==> config.mk <==
export PLATFORM = asap7
export DESIGN_NAME = spi_slave
export DESIGN_NICKNAME = d
export VERILOG_FILES = /design/src/rtl/spi_slave.sv
export SDC_FILE = /design/constraint.sdc
export NUM_CORES = 1
export LEC_CHECK = 0
export BUFFER_PORTS_ARGS = -buffer_cell BUFx2_ASAP7_75t_R
export CAP_MARGIN = 40
export CORE_MARGIN = 1.5
export CORE_UTILIZATION = 52
export CORNER = BC
export DETAILED_ROUTE_END_ITERATION = 7
export GPL_ROUTABILITY_DRIVEN = 1
export PLACE_DENSITY_LB_ADDON = 0.2
export SLEW_MARGIN = 5
export SYNTH_ARGS = -nofsm -noshare
export SYNTH_HDL_FRONTEND = slang
export SYNTH_SLANG_ARGS = --single-unit
==> constraint.sdc <==
# times in ps, capacitances in fF
create_clock -name Clock -period 170 [get_ports Clock]
set_clock_uncertainty 10 [all_clocks]
set_input_delay 34 -clock Clock [delete_from_list [all_inputs] [get_ports Clock]]
set_output_delay 34 -clock Clock [all_outputs]
set_load 5 [all_outputs]
==> src/rtl/spi_slave.sv <==
// Mode-0 SPI responder, MSB first, fully oversampled on the local clock.
// A transmit holding register feeds the tx shifter; FILL is sent on underrun.
module spi_slave #(
  parameter int               WIDTH       = 8,
  parameter int               SYNC_STAGES = 2,
  parameter logic [WIDTH-1:0] FILL        = {WIDTH{1'b1}}
) (
  input  logic             Clock,
  input  logic             Reset,
  input  logic             SCLK,
  input  logic             CS,
  input  logic             MOSI,
  output logic             MISO,
  input  logic [WIDTH-1:0] txData,
  input  logic             txLoad,
  output logic             txReady,
  output logic [WIDTH-1:0] rxData,
  output logic             arrived,
  output logic             underrun,
  output logic             busy
);

  localparam int CW = (WIDTH > 2) ? $clog2(WIDTH) : 1;

  typedef enum logic {IDLE, ACTIVE} state_t;

  state_t                 state;
  logic [SYNC_STAGES-1:0] sclk_p0, cs_p0, mosi_p0;
  logic                   sclk_p1, cs_p1;
  logic [CW-1:0]          cnt;
  logic [WIDTH-1:0]       rx_shift, tx_shift, hold, tx_next, rx_next;
  logic                   hold_full, reload;
  logic                   sclk_s, cs_s, mosi_s;
  logic                   sclk_rise, sclk_fall, cs_fall, cs_rise;

  assign sclk_s    = sclk_p0[SYNC_STAGES-1];
  assign cs_s      = cs_p0[SYNC_STAGES-1];
  assign mosi_s    = mosi_p0[SYNC_STAGES-1];
  assign sclk_rise = sclk_s & ~sclk_p1;
  assign sclk_fall = ~sclk_s & sclk_p1;
  assign cs_fall   = ~cs_s & cs_p1;
  assign cs_rise   = cs_s & ~cs_p1;
  assign txReady   = ~hold_full;
  // A shifter load always samples the holding register as it stood before this cycle.
  assign tx_next   = hold_full ? hold : FILL;
  assign rx_next   = {rx_shift[WIDTH-2:0], mosi_s};

  // Stage p0: synchronisers, stage p1: previous synchronised sample for edge detection
  always_ff @(posedge Clock or negedge Reset) begin
    if (!Reset) begin
      sclk_p0 <= '0;
      cs_p0   <= '1;
      mosi_p0 <= '0;
      sclk_p1 <= 1'b0;
      cs_p1   <= 1'b1;
    end else begin
      sclk_p0 <= {sclk_p0[SYNC_STAGES-2:0], SCLK};
      cs_p0   <= {cs_p0[SYNC_STAGES-2:0], CS};
      mosi_p0 <= {mosi_p0[SYNC_STAGES-2:0], MOSI};
      sclk_p1 <= sclk_s;
      cs_p1   <= cs_s;
    end
  end

  always_ff @(posedge Clock or negedge Reset) begin
    if (!Reset) begin
      state     <= IDLE;
      cnt       <= '0;
      rx_shift  <= '0;
      tx_shift  <= '0;
      hold      <= '0;
      hold_full <= 1'b0;
      reload    <= 1'b0;
      rxData    <= '0;
      arrived   <= 1'b0;
      underrun  <= 1'b0;
      busy      <= 1'b0;
      MISO      <= 1'b0;
    end else begin
      arrived  <= 1'b0;
      underrun <= 1'b0;
      case (state)
        IDLE: begin
          if (cs_fall) begin
            state     <= ACTIVE;
            cnt       <= '0;
            reload    <= 1'b0;
            busy      <= 1'b1;
            tx_shift  <= tx_next;
            MISO      <= tx_next[WIDTH-1];
            underrun  <= ~hold_full;
            hold_full <= 1'b0;
          end
        end
        ACTIVE: begin
          // CS takes priority over an SCLK edge seen in the same cycle.
          if (cs_rise) begin
            state    <= IDLE;
            cnt      <= '0;
            reload   <= 1'b0;
            busy     <= 1'b0;
            MISO     <= 1'b0;
            rx_shift <= '0;
          end else if (sclk_rise) begin
            rx_shift <= rx_next;
            if (cnt == CW'(WIDTH-1)) begin
              rxData  <= rx_next;
              arrived <= 1'b1;
              cnt     <= '0;
              reload  <= 1'b1;
            end else begin
              cnt <= cnt + 1'b1;
            end
          end else if (sclk_fall) begin
            if (reload) begin
              reload    <= 1'b0;
              tx_shift  <= tx_next;
              MISO      <= tx_next[WIDTH-1];
              underrun  <= ~hold_full;
              hold_full <= 1'b0;
            end else begin
              tx_shift <= {tx_shift[WIDTH-2:0], 1'b0};
              MISO     <= tx_shift[WIDTH-2];
            end
          end
        end
        default: state <= IDLE;
      endcase
      // Capture after any consume above so a same-cycle load lands for the next frame.
      if (txLoad && !hold_full) begin
        hold      <= txData;
        hold_full <= 1'b1;
      end
    end
  end

endmodule

==> asap7_excerpts/config.mk <==
# From asap7/config.mk (excerpt)
# A value set with ?= is a default, which the design's own settings replace.
export DONT_USE_CELLS          = *x1p*_ASAP7* *xp*_ASAP7*
export DONT_USE_CELLS          += SDF* ICG*
export MIN_ROUTING_LAYER       ?= M2
export MIN_CLK_ROUTING_LAYER   ?= M4
export MAX_ROUTING_LAYER       ?= M7
==> asap7_excerpts/tech.lef <==
# From asap7/lef/asap7_tech_1x_201209.lef (excerpt)
LAYER M2
  TYPE ROUTING ;
  DIRECTION HORIZONTAL ;
  WIDTH 0.018 ;
  PITCH 0.045 0.036 ;
END M2
LAYER M3
  TYPE ROUTING ;
  DIRECTION VERTICAL ;
  PITCH 0.036 ;
  WIDTH 0.018 ;
END M3
LAYER M4
  TYPE ROUTING ;
  DIRECTION HORIZONTAL ;
  PITCH 0.048 ;
  WIDTH 0.024 ;
END M4
LAYER M5
  TYPE ROUTING ;
  DIRECTION VERTICAL ;
  PITCH 0.048 ;
  WIDTH 0.024 ;
END M5
LAYER M6
  TYPE ROUTING ;
  DIRECTION HORIZONTAL ;
  PITCH 0.064 ;
  WIDTH 0.032 ;
END M6
LAYER M7
  TYPE ROUTING ;
  DIRECTION VERTICAL ;
  PITCH 0.064 ;
  WIDTH 0.032 ;
  TYPE ROUTING ;
  DIRECTION VERTICAL ;
END M7
# From asap7/lef/asap7sc7p5t_28_R_1x_220121a.lef (excerpt)
SITE asap7sc7p5t
  CLASS CORE ;
  SIZE 0.054 BY 0.270 ;
END asap7sc7p5t
==> asap7_excerpts/setRC.tcl <==
# From asap7/setRC.tcl (excerpt)
# kohm/um and fF/um, for estimates until the routed wires are extracted.
set_layer_rc -layer M2 -resistance 4.62311E-02 -capacitance 1.84542E-01
set_layer_rc -layer M3 -resistance 3.63251E-02 -capacitance 1.53955E-01
set_layer_rc -layer M4 -resistance 2.03083E-02 -capacitance 1.89434E-01
set_layer_rc -layer M5 -resistance 1.93005E-02 -capacitance 1.71593E-01
set_layer_rc -layer M6 -resistance 1.18619E-02 -capacitance 1.76146E-01
set_layer_rc -layer M7 -resistance 1.25311E-02 -capacitance 1.47030E-01
set_wire_rc -signal -resistance 3.23151E-02 -capacitance 1.73323E-01
set_wire_rc -clock -resistance 5.13971E-02 -capacitance 1.44549E-01
==> asap7_excerpts/cells.lib <==
/* An excerpt, not the whole library; the values are those that the flow read. Cells: for some kinds
   of gate, the type with the most total area after synthesis (run 1). Some cells of the worst setup
   path after layout (run 1) are included. Some of that path's arcs have their delay table, with
   only the index points near the path's slews and loads. Further tables are examples, with their
   first few index points only. All files have the units and conditions of the first. Other cells,
   attributes and tables are omitted. */
/* asap7/lib/NLDM/asap7sc7p5t_AO_RVT_FF_nldm_211120.lib.gz */
library (asap7sc7p5t_AO_RVT_FF_nldm_211120) {
  delay_model : table_lookup;
  capacitive_load_unit (1,ff);
  leakage_power_unit : "1pW";
  time_unit : "1ps";
  voltage_unit : "1V";
  nom_temperature : 0;
  nom_voltage : 0.77;
  operating_conditions (PVT_0P77V_0C) {
    process : 1;
    temperature : 0;
    voltage : 0.77;
  }
  lu_table_template (delay_template_7x7_x1) {
    variable_1 : input_net_transition;
    variable_2 : total_output_net_capacitance;
  }
  cell (AO21x2_ASAP7_75t_R) {
    area : 0.10206;
    pin (Y) {
      direction : output;
      function : "(A1 * A2) + (B)";
      timing () {
        related_pin : "A2";
        timing_sense : positive_unate;
        timing_type : combinational;
        cell_fall (delay_template_7x7_x1) {
          index_1 ("5, 10, 20");
          index_2 ("1.44, 2.88");
          values ( \
            "16.7343, 19.2061", \
            "18.0613, 20.5338", \
            "21.1075, 23.5467" \
          );
        }
      }
    }
    pin (A1) {
      direction : input;
      capacitance : 0.619635;
    }
    pin (A2) {
      direction : input;
      capacitance : 0.635558;
    }
    pin (B) {
      direction : input;
      capacitance : 0.635811;
    }
  }
  cell (AOI21x1_ASAP7_75t_R) {
    area : 0.11664;
    leakage_power () {
      value : 80.7926;
    }
    pin (Y) {
      direction : output;
      function : "(!A1 * !B) + (!A2 * !B)";
      timing () {
        related_pin : "A2";
        timing_sense : negative_unate;
        timing_type : combinational;
        cell_rise (delay_template_7x7_x1) {
          index_1 ("10, 20");
          index_2 ("0.36, 0.72, 1.44");
          values ( \
            "7.76555, 8.77546, 10.6628", \
            "9.39493, 10.5845, 12.7651" \
          );
        }
      }
    }
    pin (A1) {
      direction : input;
      capacitance : 1.23979;
    }
    pin (A2) {
      direction : input;
      capacitance : 1.08977;
    }
    pin (B) {
      direction : input;
      capacitance : 1.24162;
    }
  }
}
/* asap7/lib/NLDM/asap7sc7p5t_INVBUF_RVT_FF_nldm_220122.lib.gz */
library (asap7sc7p5t_INVBUF_RVT_FF_nldm_211120) {
  lu_table_template (delay_template_7x7_x1) {
    variable_1 : input_net_transition;
    variable_2 : total_output_net_capacitance;
  }
  cell (BUFx6f_ASAP7_75t_R) {
    area : 0.1458;
    pin (Y) {
      direction : output;
      function : "A";
      timing () {
        related_pin : "A";
        timing_sense : positive_unate;
        timing_type : combinational;
        cell_fall (delay_template_7x7_x1) {
          index_1 ("10, 20");
          index_2 ("2.88, 5.76, 11.52, 23.04");
          values ( \
            "13.3651, 14.9841, 17.745, 22.5971", \
            "16.4406, 18.0847, 20.795, 25.6444" \
          );
        }
      }
    }
    pin (A) {
      direction : input;
      capacitance : 1.33316;
    }
  }
  cell (INVx1_ASAP7_75t_R) {
    area : 0.04374;
    leakage_power () {
      value : 32.6162;
    }
    pin (Y) {
      direction : output;
      function : "!A";
    }
    pin (A) {
      direction : input;
      capacitance : 0.683716;
    }
  }
  cell (INVx5_ASAP7_75t_R) {
    area : 0.10206;
    pin (Y) {
      direction : output;
      function : "!A";
      timing () {
        related_pin : "A";
        timing_sense : negative_unate;
        timing_type : combinational;
        cell_fall (delay_template_7x7_x1) {
          index_1 ("20, 40, 80");
          index_2 ("2.88, 5.76, 11.52");
          values ( \
            "6.59726, 9.01964, 12.7441", \
            "8.20061, 11.4463, 16.4159", \
            "10.0308, 14.3484, 21.0467" \
          );
        }
      }
    }
    pin (A) {
      direction : input;
      capacitance : 3.22842;
    }
  }
}
/* asap7/lib/NLDM/asap7sc7p5t_OA_RVT_FF_nldm_211120.lib.gz */
library (asap7sc7p5t_OA_RVT_FF_nldm_211120) {
  power_lut_template (power_template_7x7_x1) {
    variable_1 : input_transition_time;
    variable_2 : total_output_net_capacitance;
  }
  cell (OA211x2_ASAP7_75t_R) {
    area : 0.11664;
    leakage_power () {
      value : 109.87;
    }
    pin (Y) {
      direction : output;
      function : "(A1 * B * C) + (A2 * B * C)";
      internal_power () {
        related_pin : "C";
        when : "(!A1 * A2 * B)";
        rise_power (power_template_7x7_x1) {
          index_1 ("5, 10, 20");
          index_2 ("1.44, 2.88");
          values ( \
            "0.241871, 0.248194", \
            "0.239628, 0.245737", \
            "0.236844, 0.242005" \
          );
        }
      }
    }
    pin (A1) {
      direction : input;
      capacitance : 0.541166;
    }
    pin (A2) {
      direction : input;
      capacitance : 0.570419;
    }
    pin (B) {
      direction : input;
      capacitance : 0.437017;
    }
    pin (C) {
      direction : input;
      capacitance : 0.447261;
    }
  }
}
/* asap7/lib/NLDM/asap7sc7p5t_SIMPLE_RVT_FF_nldm_211120.lib.gz */
library (asap7sc7p5t_SIMPLE_RVT_FF_nldm_250407) {
  lu_table_template (delay_template_7x7) {
    variable_1 : input_net_transition;
    variable_2 : total_output_net_capacitance;
  }
  cell (OR5x1_ASAP7_75t_R) {
    area : 0.11664;
    pin (Y) {
      direction : output;
      function : "(A) + (B) + (C) + (D) + (E)";
      timing () {
        related_pin : "B";
        timing_sense : positive_unate;
        timing_type : combinational;
        cell_fall (delay_template_7x7) {
          index_1 ("5, 10");
          index_2 ("0.72, 1.44, 2.88");
          values ( \
            "27.619, 30.7983, 35.9428", \
            "28.5754, 31.7457, 36.8997" \
          );
        }
      }
    }
    pin (A) {
      direction : input;
      capacitance : 0.56734;
    }
    pin (B) {
      direction : input;
      capacitance : 0.522478;
    }
    pin (C) {
      direction : input;
      capacitance : 0.520474;
    }
    pin (D) {
      direction : input;
      capacitance : 0.52088;
    }
    pin (E) {
      direction : input;
      capacitance : 0.561649;
    }
  }
}
/* asap7/lib/NLDM/asap7sc7p5t_SEQ_RVT_FF_nldm_220123.lib */
library (asap7sc7p5t_SEQ_RVT_FF_nldm_220123) {
  lu_table_template (delay_template_7x7) {
    variable_1 : input_net_transition;
    variable_2 : total_output_net_capacitance;
  }
  power_lut_template (passive_power_template_7x1) {
    variable_1 : input_transition_time;
  }
  cell (DFFASRHQNx1_ASAP7_75t_R) {
    area : 0.37908;
    leakage_power () {
      value : 190.671;
    }
    pin (QN) {
      direction : output;
      function : "IQN";
      timing () {
        related_pin : "CLK";
        timing_sense : non_unate;
        timing_type : rising_edge;
        cell_rise (delay_template_7x7) {
          index_1 ("20, 40, 80");
          index_2 ("2.88, 5.76, 11.52");
          values ( \
            "50.5411, 60.2201, 76.7139", \
            "54.4694, 64.1477, 80.6348", \
            "59.6159, 69.2883, 85.7843" \
          );
        }
      }
    }
    pin (CLK) {
      direction : input;
      capacitance : 0.503152;
      internal_power () {
        when : "(!D * !RESETN * !SETN * !QN)";
        rise_power (passive_power_template_7x1) {
          index_1 ("5, 10, 20");
          values ( \
            "0.3345, 0.32966, 0.324972" \
          );
        }
      }
    }
    pin (D) {
      direction : input;
      capacitance : 0.623429;
    }
    pin (RESETN) {
      direction : input;
      capacitance : 0.802909;
    }
    pin (SETN) {
      direction : input;
      capacitance : 1.16446;
    }
    ff (IQN,IQNN) {
      clear : "!SETN";
      clocked_on : "CLK";
      next_state : "!D";
      preset : "!RESETN";
    }
  }
}
---- After elaboration in Yosys (flattened, before gate mapping) ----
Index checks and enable logic that the tools add are counted.
word-level totals
  bits of input ports ..................... 14
  register bits after elaboration ......... 48
  logic and storage cells ................. 104
  output and inout port bits .............. 13
cells by class
  eq/ne operators ......................... 16
  multiplexer cells ....................... 48
  reductions and logical operators ........ 11
  add/sub/neg operators ................... 1
  bitwise logic cells ..................... 11
operators with widths
  operator                                                          count
  7-bit two-way mux                                                 7
  1-bit two-way mux                                                 28
  7-bit one-hot mux with 2 select lines                             1
  3-bit two-way mux                                                 4
  3-bit by 1-bit != test with 1-bit output (second input constant)  4
  1-bit one-hot mux with 2 select lines                             6
  3-bit by 2-bit != test with 1-bit output (second input constant)  3
  8-bit two-way mux                                                 1
  4-bit AND reduction                                               2
  1-bit NOT                                                         7
  2-bit != test (second input constant)                             3
  3-bit one-hot mux with 2 select lines                             1
  2-bit AND reduction                                               3
  3-bit AND reduction                                               2
  5-bit AND reduction                                               1
  1-bit AND                                                         4
  2-bit by 1-bit != test with 1-bit output (second input constant)  2
  4-bit by 1-bit != test with 1-bit output (second input constant)  1
  4-bit by 2-bit != test with 1-bit output (second input constant)  1
  3-bit by 1-bit adder with 3-bit output (second input constant)    1
  3-bit == test (second input constant)                             1
  3-bit != test (second input constant)                             1
  2-bit nonzero test                                                1
  1-bit logical AND                                                 1
  1-bit zero test                                                   1

---- Depth between registers and ports, before layout ----
Gate-level depths: netlist (run 1).
  depth after elaboration ................. 7
  mapped depth ............................ 6
  gate-level depth less buffers ........... 4

---- Worst setup path before layout (run 1) ----
No wires, ideal clock.
  path type ............................... register to register
  from .................................... register hold_full
  to ...................................... register hold[5]
  period minus slack after synthesis ...... 181.4 ps
  stages on the path, launching flop included .. 5
  buffers on the path ..................... 1
  slack ................................... -11.4 ps
  data arrival time ....................... 156.7 ps
  setup time .............................. 14.7 ps
  data required time ...................... 145.3 ps
  cells stage by stage .................... DFFASRHQNx1 -> NAND2x1 -> BUFx2 -> NAND2x1 -> OA21x2
on the way
  cells in the longest elaborated chain, start to end .. 2
RTL lines
  what                    line  RTL
  start, declared         32    logic hold_full, reload;
  start signal, assigned  72    hold_full <= 1'b0;
  start signal, assigned  92    hold_full <= 1'b0;
  start signal, assigned  120   hold_full <= 1'b0;
  1-bit zero test         130   if (txLoad && !hold_full) begin
  1-bit logical AND       130
  end signal, assigned    131   hold <= txData;
  end, declared           31    logic [WIDTH-1:0] rx_shift, tx_shift, hold, tx_next, rx_next;
No other way between the ends.
A chain may end at the register's enable or synchronous reset.

---- Final worst setup path (run 1) ----
  from .................................... register cs_p0[1]
  to ...................................... register rxData[1]
on the way
  cells in the longest elaborated chain, start to end .. 3
RTL lines
  what                           line  RTL
  start, declared                28    logic [SYNC_STAGES-1:0] sclk_p0, cs_p0, mosi_p0;
  start signal, assigned         58    cs_p0 <= {cs_p0[SYNC_STAGES-2:0], CS};
  1-bit AND                      42    assign cs_rise = cs_s & ~cs_p1;
  1-bit NOT (no line)            -
  4-bit AND reduction (no line)  -
  end signal, assigned           107   rxData <= rx_next;
  end, declared                  17    output logic [WIDTH-1:0] rxData,
No other way between the ends.

---- The excerpt's cells in the synthesized netlist (run 1) ----
instances and area
  library cell      count  total area (µm²)
  DFFASRHQNx1       48     18.196
  OA211x2           16     1.866
  AOI21x1           15     1.750
  INVx1             26     1.137
  BUFx6f            1      0.146
  OR5x1             1      0.117
  AO21x2            1      0.102
  INVx5             1      0.102
  other types (20)  80     8.048
  total             189    31.464

---- Worst setup path after layout (run 1), arc by arc ----
Extracted parasitics: loads include the wires, and delays are computed at the effective capacitance, not at the whole load.
launch
  path type ............................... register to register
  launch clock arrival .................... 40.8 ps
arcs
  library cell  pins     transitions  wire delay to the input (ps)  input slew (ps)  output load (fF)  cell delay (ps)  output arrival (ps)
  DFFASRHQNx1   CLK->QN  rise->rise   0.0                           30.4             4.04              56.3             97.2
  INVx5         A->Y     rise->fall   0.3                           35.1             3.00              7.9              105.4
  AO21x2        A2->Y    fall->fall   0.2                           10.1             1.70              18.5             124.1
  OR5x1         B->Y     fall->fall   0.1                           9.2              2.10              33.9             158.1
  BUFx6f        A->Y     fall->fall   0.1                           19.2             10.06             18.8             177.0
  AOI21x1       A2->Y    fall->rise   2.3                           15.3             0.76              9.8              189.1
end of the path
  data arrival time ....................... 189.2 ps
  data required time ...................... 189.0 ps
  slack ................................... -0.2 ps

==> impl_summary.md, run 1 <==
STA
Setup violations remaining at the end of the flow were counted as 4. Once routing completed, OpenROAD measured the worst setup slack at -0.2194 ps. The final critical path time including I/O delays and setup is 170.2 ps. The tightest hold path in the finished design has a slack of 2.246 ps. In the finished design, the share of the clock period the worst path needs comes to 100.1%. The slew at the pin closest to its max-slew limit is 75.39 ps.

The max-slew violation count is 0. Derived from the worst setup path, the maximum achievable clock frequency is 5875 MHz. In this run the tightest slew margin relative to its limit is 76.44%.

The final setup TNS is -0.4048 ps. The total count of hold-check failures in the final report was 0. Setup repair after global routing could not meet its margin everywhere.

Floorplanning
The die is 10.78 microns tall. In this run the core area contains 28 standard-cell rows. The die outline width is 10.78 microns. The starting utilization of the core area is 53.90%. The boundary pin count is 27. The die covers 116.2 sq um. The standard cell core area is 58.38 sq um.

Routing
Summed over all layers, the routed wires come to 577 microns. In the final routing, the length of wire on M2 measures 226 microns. The count of nets left with antenna violations once routing finished came out at 0. The total vias in the final route is 2248. After detailed routing, the average wire length per cell comes to 1.581 microns.

After detailed routing, the number of vias per cell comes to 6.159. The detailed-routed wire length on M3 is 267 microns. For this run, design rule violations remaining after detail routing come to 0. After the first detailed-routing iteration, the DRC count stood at 40. The detailed-router iteration count before antenna repair is 3.

The M4 wirelength from detailed routing is 63 microns.

Power
Of the total power, combinational logic draws 31.6%. The reported leakage power is 19.73 nW. The analysis attributes to net switching a power of 367.6 uW. Dividing total power by cell area gives a power density of 27710 nW/um^2. The portion of total power attributed to sequential cells is 44.3%. In this run, the clock network consumes 24.2% of the power.

Across the VDD grid, the largest voltage drop is 7643 uV. Net switching is 31.69% of the power. The internal portion of the total power is 792.2 uW.

Clocking
TritonCTS built the clock tree. Clock tree synthesis selected as its root buffer the cell BUFx2_ASAP7_75t_R. The clock input transition at the sequential cells of the worst setup and hold paths is 30 ps. Buffers inserted during clock tree synthesis total 5. The clock reaches the later pin of the worst-skew pair after 42 ps. The clock tree synthesis step divided the H-tree into 2 levels.

The clock net in this run drives a total of 48 sinks. The buffer depth of the longest clock path is 2.

Logic synthesis
After synthesis the cells add up to 31.46 sq um. The yosys synthesis warning count is 1. Of the post-synthesis cell area, the dominant cell type holds 57.83%. By area the synthesized netlist is led by DFFASRHQNx1_ASAP7_75t_R (58%), OA211x2_ASAP7_75t_R (5.9%), AOI21x1_ASAP7_75t_R (5.6%). The cell count after synthesis is 189. The sequential cell area fraction in the yosys report is 57.83%.

In this run, synthesis produced a sequential element count of 48. The unique cell type count in the Yosys netlist is 28. After synthesis, the mean cell area works out to 0.1665 sq um. For this run, the leading register cell type out of synthesis is DFFASRHQNx1_ASAP7_75t_R. The most used standard cell by instance count after synthesis is DFFASRHQNx1_ASAP7_75t_R. By count the netlist is led by DFFASRHQNx1_ASAP7_75t_R (48), INVx1_ASAP7_75t_R (26), OA211x2_ASAP7_75t_R (16).

The post-synthesis cell type with the largest combined area is DFFASRHQNx1_ASAP7_75t_R. In the synthesized netlist the async set-or-reset flop fraction comes to 100.0%.

Global route
Entering global routing, the biggest net connects 20 pins. The first global-routing pass estimated 933 microns of wire. The overall routing resource usage is 6.330%. The via count of the first global-routing pass came to 2046. For this run the aggregate overflow at the end of global routing stands at 0.

Outcome
The flow ran to the end, but the final reports show violations. The checks that failed: negative setup slack.

Worst setup path
The setup path with the least slack is of type reg2reg. The startpoint type of the worst setup path is a flop. The worst setup path is captured at a flop.

The highest fanout seen on the critical path is 8. The standard cell with the maximum stage delay on the critical path is DFFASRHQNx1_ASAP7_75t_R. The arrival time at the worst endpoint is 189 ps. The delay of the slowest cell on the worst path is 56 ps. Walking the worst path, the cells encountered are INVx5 > AO21x2 > OR5x1 > BUFx6f > AOI21x1. The required time of the critical path is 189 ps.

Cells and area
In the final design database the tool counted 322 nets. The proportion of layout cells with a drive suffix above 1 is 37.86%. The final instance area is 41.86 sq um. The layout overhead on the synthesized area is 33.04%. The repair_antennas step left the layout with diodes totalling 0. Measured on the finished design, the core utilization comes to 71.70%. After the flow finishes, the layout carries non-filler instances totaling 365.

Placed design
The number of input and output port buffers inserted is 26. The congestion estimate from routability-driven global placement came to 0.5289. The placed standard-cell area is 38.80 sq um.

The cell count after placement is 334. The HPWL reported at the end of detailed placement is 421.7 microns.

Run
The count of maximum capacitance violations is 0.

Worst hold path
The kind of path behind the tightest hold check is in2reg.
-- cell type report --
cell class,instances,area [sq um]
inverters,28,1.312
clock buffers,8,1.006
repair buffers,72,6.138
multi-input cells,105,11.47
well taps,56,1.633
tie cells,48,2.100
flip-flops and latches,48,18.20
fillers,300,16.52
-- routing by layer --
metal,part of all wire [%],vias to the layer above,global-route usage (%)
M1,-,851,-
M2,39,1253,14.71
M3,46,124,11.85
M4,11,20,2.481
M5,3.5,0,2.127
M6,0,0,0
M7,0,-,0
-- power groups by stage --
stage	logic, mW	clock network (mW)	registers (mW)
2_1_floorplan	0.268	0	0.519
3_3_place_gp	0.338	0	0.524
3_5_place_dp	0.342	0	0.525
4_1_cts	0.357	0.281	0.513
5_1_grt	0.382	0.290	0.517
6_report	0.366	0.280	0.513
-- flip-flops by register name, summed over array words and instances (netlist names) --
name	count
cnt	3
sclk_p0	2
arrived	1
sclk_p1	1
rxData	8
cs_p0	2
tx_shift	7
state	1
mosi_p0	2
hold_full	1
cs_p1	1
hold	8
reload	1
underrun	1
busy	1
rx_shift	7
MISO	1
-- per-stage QoR --
| stage | setup slack, ps | total power, mW |
|---|---|---|
| detailed placement | 2.222 | 0.8668 |
| CTS | 0.2017 | 1.150 |
| global placement | 3.235 | 0.8625 |
| finish | -0.2194 | 1.160 |
| floorplan | -9.562 | 0.7871 |
| global route | -4.218 | 1.189 |
-- cells by family (layout without fill, tap and decap cells) --
group	Yosys count	after routing	share of synthesized area (%)
compound gates	71	71	25.86
flops	48	48	57.83
buf+inv	35	108	6.117
simple gates	34	34	10.06
other cells	1	48	0.1390
-- critical path, delay by kind of cell (launching register included) --
family	cells	cell delay, ps
flip-flops	1	56
AND/OR/NAND/NOR	1	34
buffers and inverters	2	27
AO/OA/AOI/OAI	2	28
-- layout by cell type (no fill, tap or decap), drive strengths merged --
cell type	Yosys	layout
BUF	7	80
DFFASRHQN	48	48
TIEHI	1	48
INV	28	28
OA211	16	16
AOI21	15	15
AO21	13	13
NAND2	12	12
OA21	10	10
AND4	9	9
OAI22	7	7
AOI22	4	4
OR3	3	3
OAI21	3	3
NOR2	3	3
AND2	2	2
AND3	2	2
OR2	1	1
OR5	1	1
AO32	1	1
AO22	1	1
OA22	1	1
AND5	1	1
-- what timing repair did --
action                                  4_1_cts  5_1_grt
setup buffers                                 1        5
pin swaps                                     1        3
endpoints found under the setup margin       15       30
gates resized for setup                       2        2
hold endpoints to repair                     29        5
hold buffers                                 16        1
-- path summary, 6_finish.rpt --
| kind | slack [ps] | cells past startpoint | from | endpoint |
|---|---|---|---|---|
| max in group asynchronous | 87 | 4 | Reset | hold[3] |
| min in group asynchronous | 10 | 3 | Reset | rx_shift[0] |
| hold / removal | 2 | 3 | SCLK | sclk_p0[0] |
| setup / recovery | -0.2 | 5 | cs_p0[1] | rxData[1] |
| setup reg to reg | -0.2 | 5 | cs_p0[1] | rxData[1] |
| hold reg to reg | 22 | 1 | mosi_p0[0] | mosi_p0[1] |
No activity file was read; power rests on OpenSTA's default activity.
==> inputs of run 2 (changes only) <==
ABC_AREA = 1   (was default)
CORE_UTILIZATION = 53   (was 52)
==> run 2 against run 1 <==
- the flow now finishes without violations
- power grew 9.6%
- final cell count rose by 14%
- clock power decreased by 19%
- highest routed layer unchanged
- synthesized cell count up 25%
- non-clock buffer count increased by 1
- cell area up 6.7%
- critical path depth rose by 1
- sequential share of layout area decreased by 2.7 points
- count of clock-buffer cells in the layout shrank 1
- hold slack better by 0.48 ps
==> impl_summary.md, run 2 <==
Floorplanning
The starting utilization of the core area came to 55.06% (+1.2 points). The row count is 29 (+3.6%). The overall die area is 123.0 sq um (+5.9%). The floorplan die height is 11.09 microns (+2.9%).

The die outline width is 11.09 microns (+2.9%). The standard cell core area is 63.00 sq um (+7.9%). The boundary pin count is 27 (unchanged).

Clocking
The number of sinks handled by clock tree synthesis is 48 (unchanged). The number of levels the H-tree was split into is 2 (unchanged). TritonCTS built the clock tree. The total CTS buffers is 5 (unchanged). The insertion delay to the later sink of the worst-skew pair is 41 ps (about the same). The buffer depth of the longest clock path is 2 (unchanged).

The clock root buffer master is BUFx2_ASAP7_75t_R. The clock input transition at the sequential cells of the worst setup and hold paths came to 30 ps (about the same).

Worst setup path
The critical path is of the reg2reg type. The standard cell with the maximum stage delay on the critical path is DFFASRHQNx1_ASAP7_75t_R. The highest fanout seen on the critical path was 8 (unchanged). The kind of end point of the critical path is a flop.

The arrival time at the worst endpoint was 188 ps (about the same). The worst setup path is launched from a flop. The register-to-register setup slack is 0.9 ps (about the same).

The delay of the slowest cell on the worst path is 59 ps (+3 ps). The signal on the critical path passes through INVx6 > OAI21x1 > NOR2x2 > BUFx6f > NAND3x1 > NAND2x1. The required time of the critical path came to 189 ps (about the same).

Worst hold path
The min-delay analysis places its worst path in the category in2reg.

Logic synthesis
The cell count after synthesis was 237 (+25%). Sorting the synthesized cells by how often they occur yields DFFASRHQNx1_ASAP7_75t_R (48), INVx1_ASAP7_75t_R (48), NAND2x1_ASAP7_75t_R (35). The combinational family with the most area after synthesis is simple AND/OR/NAND/NOR gates. The share of the synthesized area in compound gates (AO/OA/AOI/OAI) is 15.51% (-10 points). After synthesis, the cell types taking the most area are DFFASRHQNx1_ASAP7_75t_R (52%), NAND2x1_ASAP7_75t_R (8.8%), INVx1_ASAP7_75t_R (6.1%). The post-synthesis cell type with the largest combined area is DFFASRHQNx1_ASAP7_75t_R. The synthesized area is 34.69 sq um (+10%). The simple-gate share of the synthesized area is 22.15% (+12 points). The xor/xnor cell area share of the yosys netlist was 0.4624% (+0.46 points). The mean post-synth cell area is 0.1464 sq um (-12%). The fraction of registers with async set/reset is 100.0% (unchanged). The proportion of netlist area held by the largest area contributor came to 52.46% (-5.4 points).

The arithmetic-cell share of the synthesized area counting full adders, half adders and majority gates is 0% (unchanged). The count of state elements after synthesis is 48 (unchanged). The unique cell type count in the Yosys netlist is 24 (-14%). The sequential cell area fraction in the yosys report was 52.46% (-5.4 points).

The yosys synthesis warning count came to 1 (unchanged). For this run, the leading register cell type out of synthesis is DFFASRHQNx1_ASAP7_75t_R.

Routing
The residual antenna-violating net count after detailed routing is 0 (unchanged). The final wirelength is 570 microns (-1.2%). The mean routed wirelength per cell was 1.373 microns (-13%). The initial detailed-routing violation count is 58 (+45%). The detailed-router iteration count before antenna repair was 3 (unchanged). The total vias in the final route came to 2283 (+1.6%). The post-route DRC violation count is 0 (unchanged).

The detailed-route vias per instance is 5.501 (-11%).

Cells and area
The post-route non-filler standard cell count is 415 (+14%). The layout overhead on the synthesized area is 28.79%. The library cell used most frequently in the layout, excluding fill and tap cells, is BUFx2_ASAP7_75t_R. The largest registers in the layout are hold: 8 flops, rxData: 8 flops. The proportion of layout cells with a drive suffix above 1 is 28.57% (-9.3 points).

The antenna diode instance count is 0 (unchanged). In the layout the commonest cells are BUFx2_ASAP7_75t_R (51), DFFASRHQNx1_ASAP7_75t_R (48), TIEHIx1_ASAP7_75t_R (48). The final net count is 370 (+15%).

STA
The final critical path time including I/O delays and setup was 169.1 ps (-1.079 ps). The total count of hold-check failures in the final report is 0 (unchanged). The top achievable clock speed is 5912 MHz (+0.64%). The slew at the pin closest to its max-slew limit was 48.90 ps (-26.49 ps). The ratio of final minimum period to clock period is 99.49% (-0.63 points). The headroom to the max-slew limit came to 84.72% (+8.3 points).

Setup repair after global routing could not meet its margin everywhere. The max-slew violation count is 0 (unchanged). The setup violation total in the final timing report is 0 (-4).

Global route
The via count of the first global-routing pass is 2195 (+7.3%). The first-pass GRT wire length is 942 microns (+0.96%). The sum of overflow across all layers after global routing came to 0 (unchanged).

The overall routing resource usage is 5.767% (-0.56 points). The pin count of the biggest net entering global routing is 20 (unchanged).

Power
The power density over the cells is 28450 nW/um^2 (+2.7%). The largest vdd supply drop was 7428 uV (-2.8%). The final total power is 1.271 mW (+9.6%). The reported leakage power came to 20.12 nW (+1.9%).

Placed design
The final weighted congestion of routability-driven global placement came to 0.5268 (-0.40%). The number of input and output port buffers inserted was 26 (unchanged). The HPWL reported at the end of detailed placement is 398.3 microns (-5.5%). The cell count after placement was 377 (+13%).

Outcome
The run finished with clean final reports.

Run
The count of maximum capacitance violations came to 0 (unchanged).
==> run 2: changes by cell type in the layout (fill, tap and decap cells not counted), moves of 7 or more <==
cell / previous run / this run
AND4x1_ASAP7_75t_R: 9 / 0
AOI21x1_ASAP7_75t_R: 15 / 6
NAND2x1_ASAP7_75t_R: 10 / 35
AND3x1_ASAP7_75t_R: 2 / 9
NAND3x1_ASAP7_75t_R: 0 / 9
OA211x2_ASAP7_75t_R: 16 / 0
OAI21x1_ASAP7_75t_R: 3 / 18
NOR2x1_ASAP7_75t_R: 2 / 18
OAI22x1_ASAP7_75t_R: 7 / 0
INVx1_ASAP7_75t_R: 25 / 47
==> run 2: through the flow <==
stage,setup slack [ps],TNS [ps],hold WS (ps),utilization (%),cell area (sq um)
6_report,0.8600,0,2.731,70.91,44.67
4_1_cts,-0.8718,-0.8718,0.07079,69.17,43.58
3_5_place_dp,0.1467,0,21.45,65.49,41.26
5_1_grt,-3.093,-28.01,0.6302,70.91,44.67
2_1_floorplan,-9.186,-85.74,-1.792,-,36.84
3_3_place_gp,3.725,0,21.09,65.49,41.26
==> run 2: repair_timing <==
action                     in CTS  in global routing
setup buffers                   4                  4
pin swaps                       0                 13
cloned                          0                  3
hold buffers                   15                  5
setup endpoints to repair       5                 17
hold endpoints to repair       24                  5
resized for setup               5                  8
==> run 2: cell type report <==
cell class	instances	area, sq um
Clock inverter	1	0.07290
Fill cell	371	18.33
Clock buffer	7	0.6707
Tie cell	48	2.100
Sequential cell	48	18.20
Inverter	51	2.362
Tap cell	58	1.691
Timing Repair Buffer	73	6.080
Multi-Input combinational cell	129	13.50
==> run 2: power breakdown <==
group / internal [mW] / switching (mW)
Sequential: 0.462 / 0.0563
Clock: 0.0909 / 0.135
Combinational: 0.238 / 0.289
Total: 0.791 / 0.480
==> run 2: worst paths after layout <==
| path | endpoint | from | cells after the start |
|---|---|---|---|
| max in group asynchronous | tx_shift[6] | Reset | 5 |
| min in group asynchronous | cs_p0[0] | Reset | 4 |
| worst max-delay path | rxData[2] | state | 6 |
| worst max register to register | rxData[2] | state | 6 |
| worst min-delay path | cs_p0[0] | CS | 3 |
| worst min register to register | sclk_p0[1] | sclk_p0[0] | 1 |
==> run 2: logic make-up (layout without fill, tap and decap cells) <==
logic type | after synthesis | count (layout)
and+or+nand+nor | 79 | 80
buffers and inverters | 60 | 132
DFF | 48 | 48
AOI/OAI and AO/OA | 48 | 48
xor gates and xnor gates | 1 | 1
other | 1 | 48
==> run 2: worst max-delay path, delay by kind of cell (launching register included) <==
kind | cells | cell delay, ps
compound gates | 1 | 14
buf+inv | 2 | 33
flops | 1 | 59
simple gates | 3 | 37
==> run 2: layer usage <==
layer	wire length (microns)	track usage (%)	up-vias
M2	206	11.29	1250
M6	0	0	0
M1	-	-	916
M5	21	1.822	0
M4	40	2.090	19
M7	0	0	-
M3	302	12.70	98
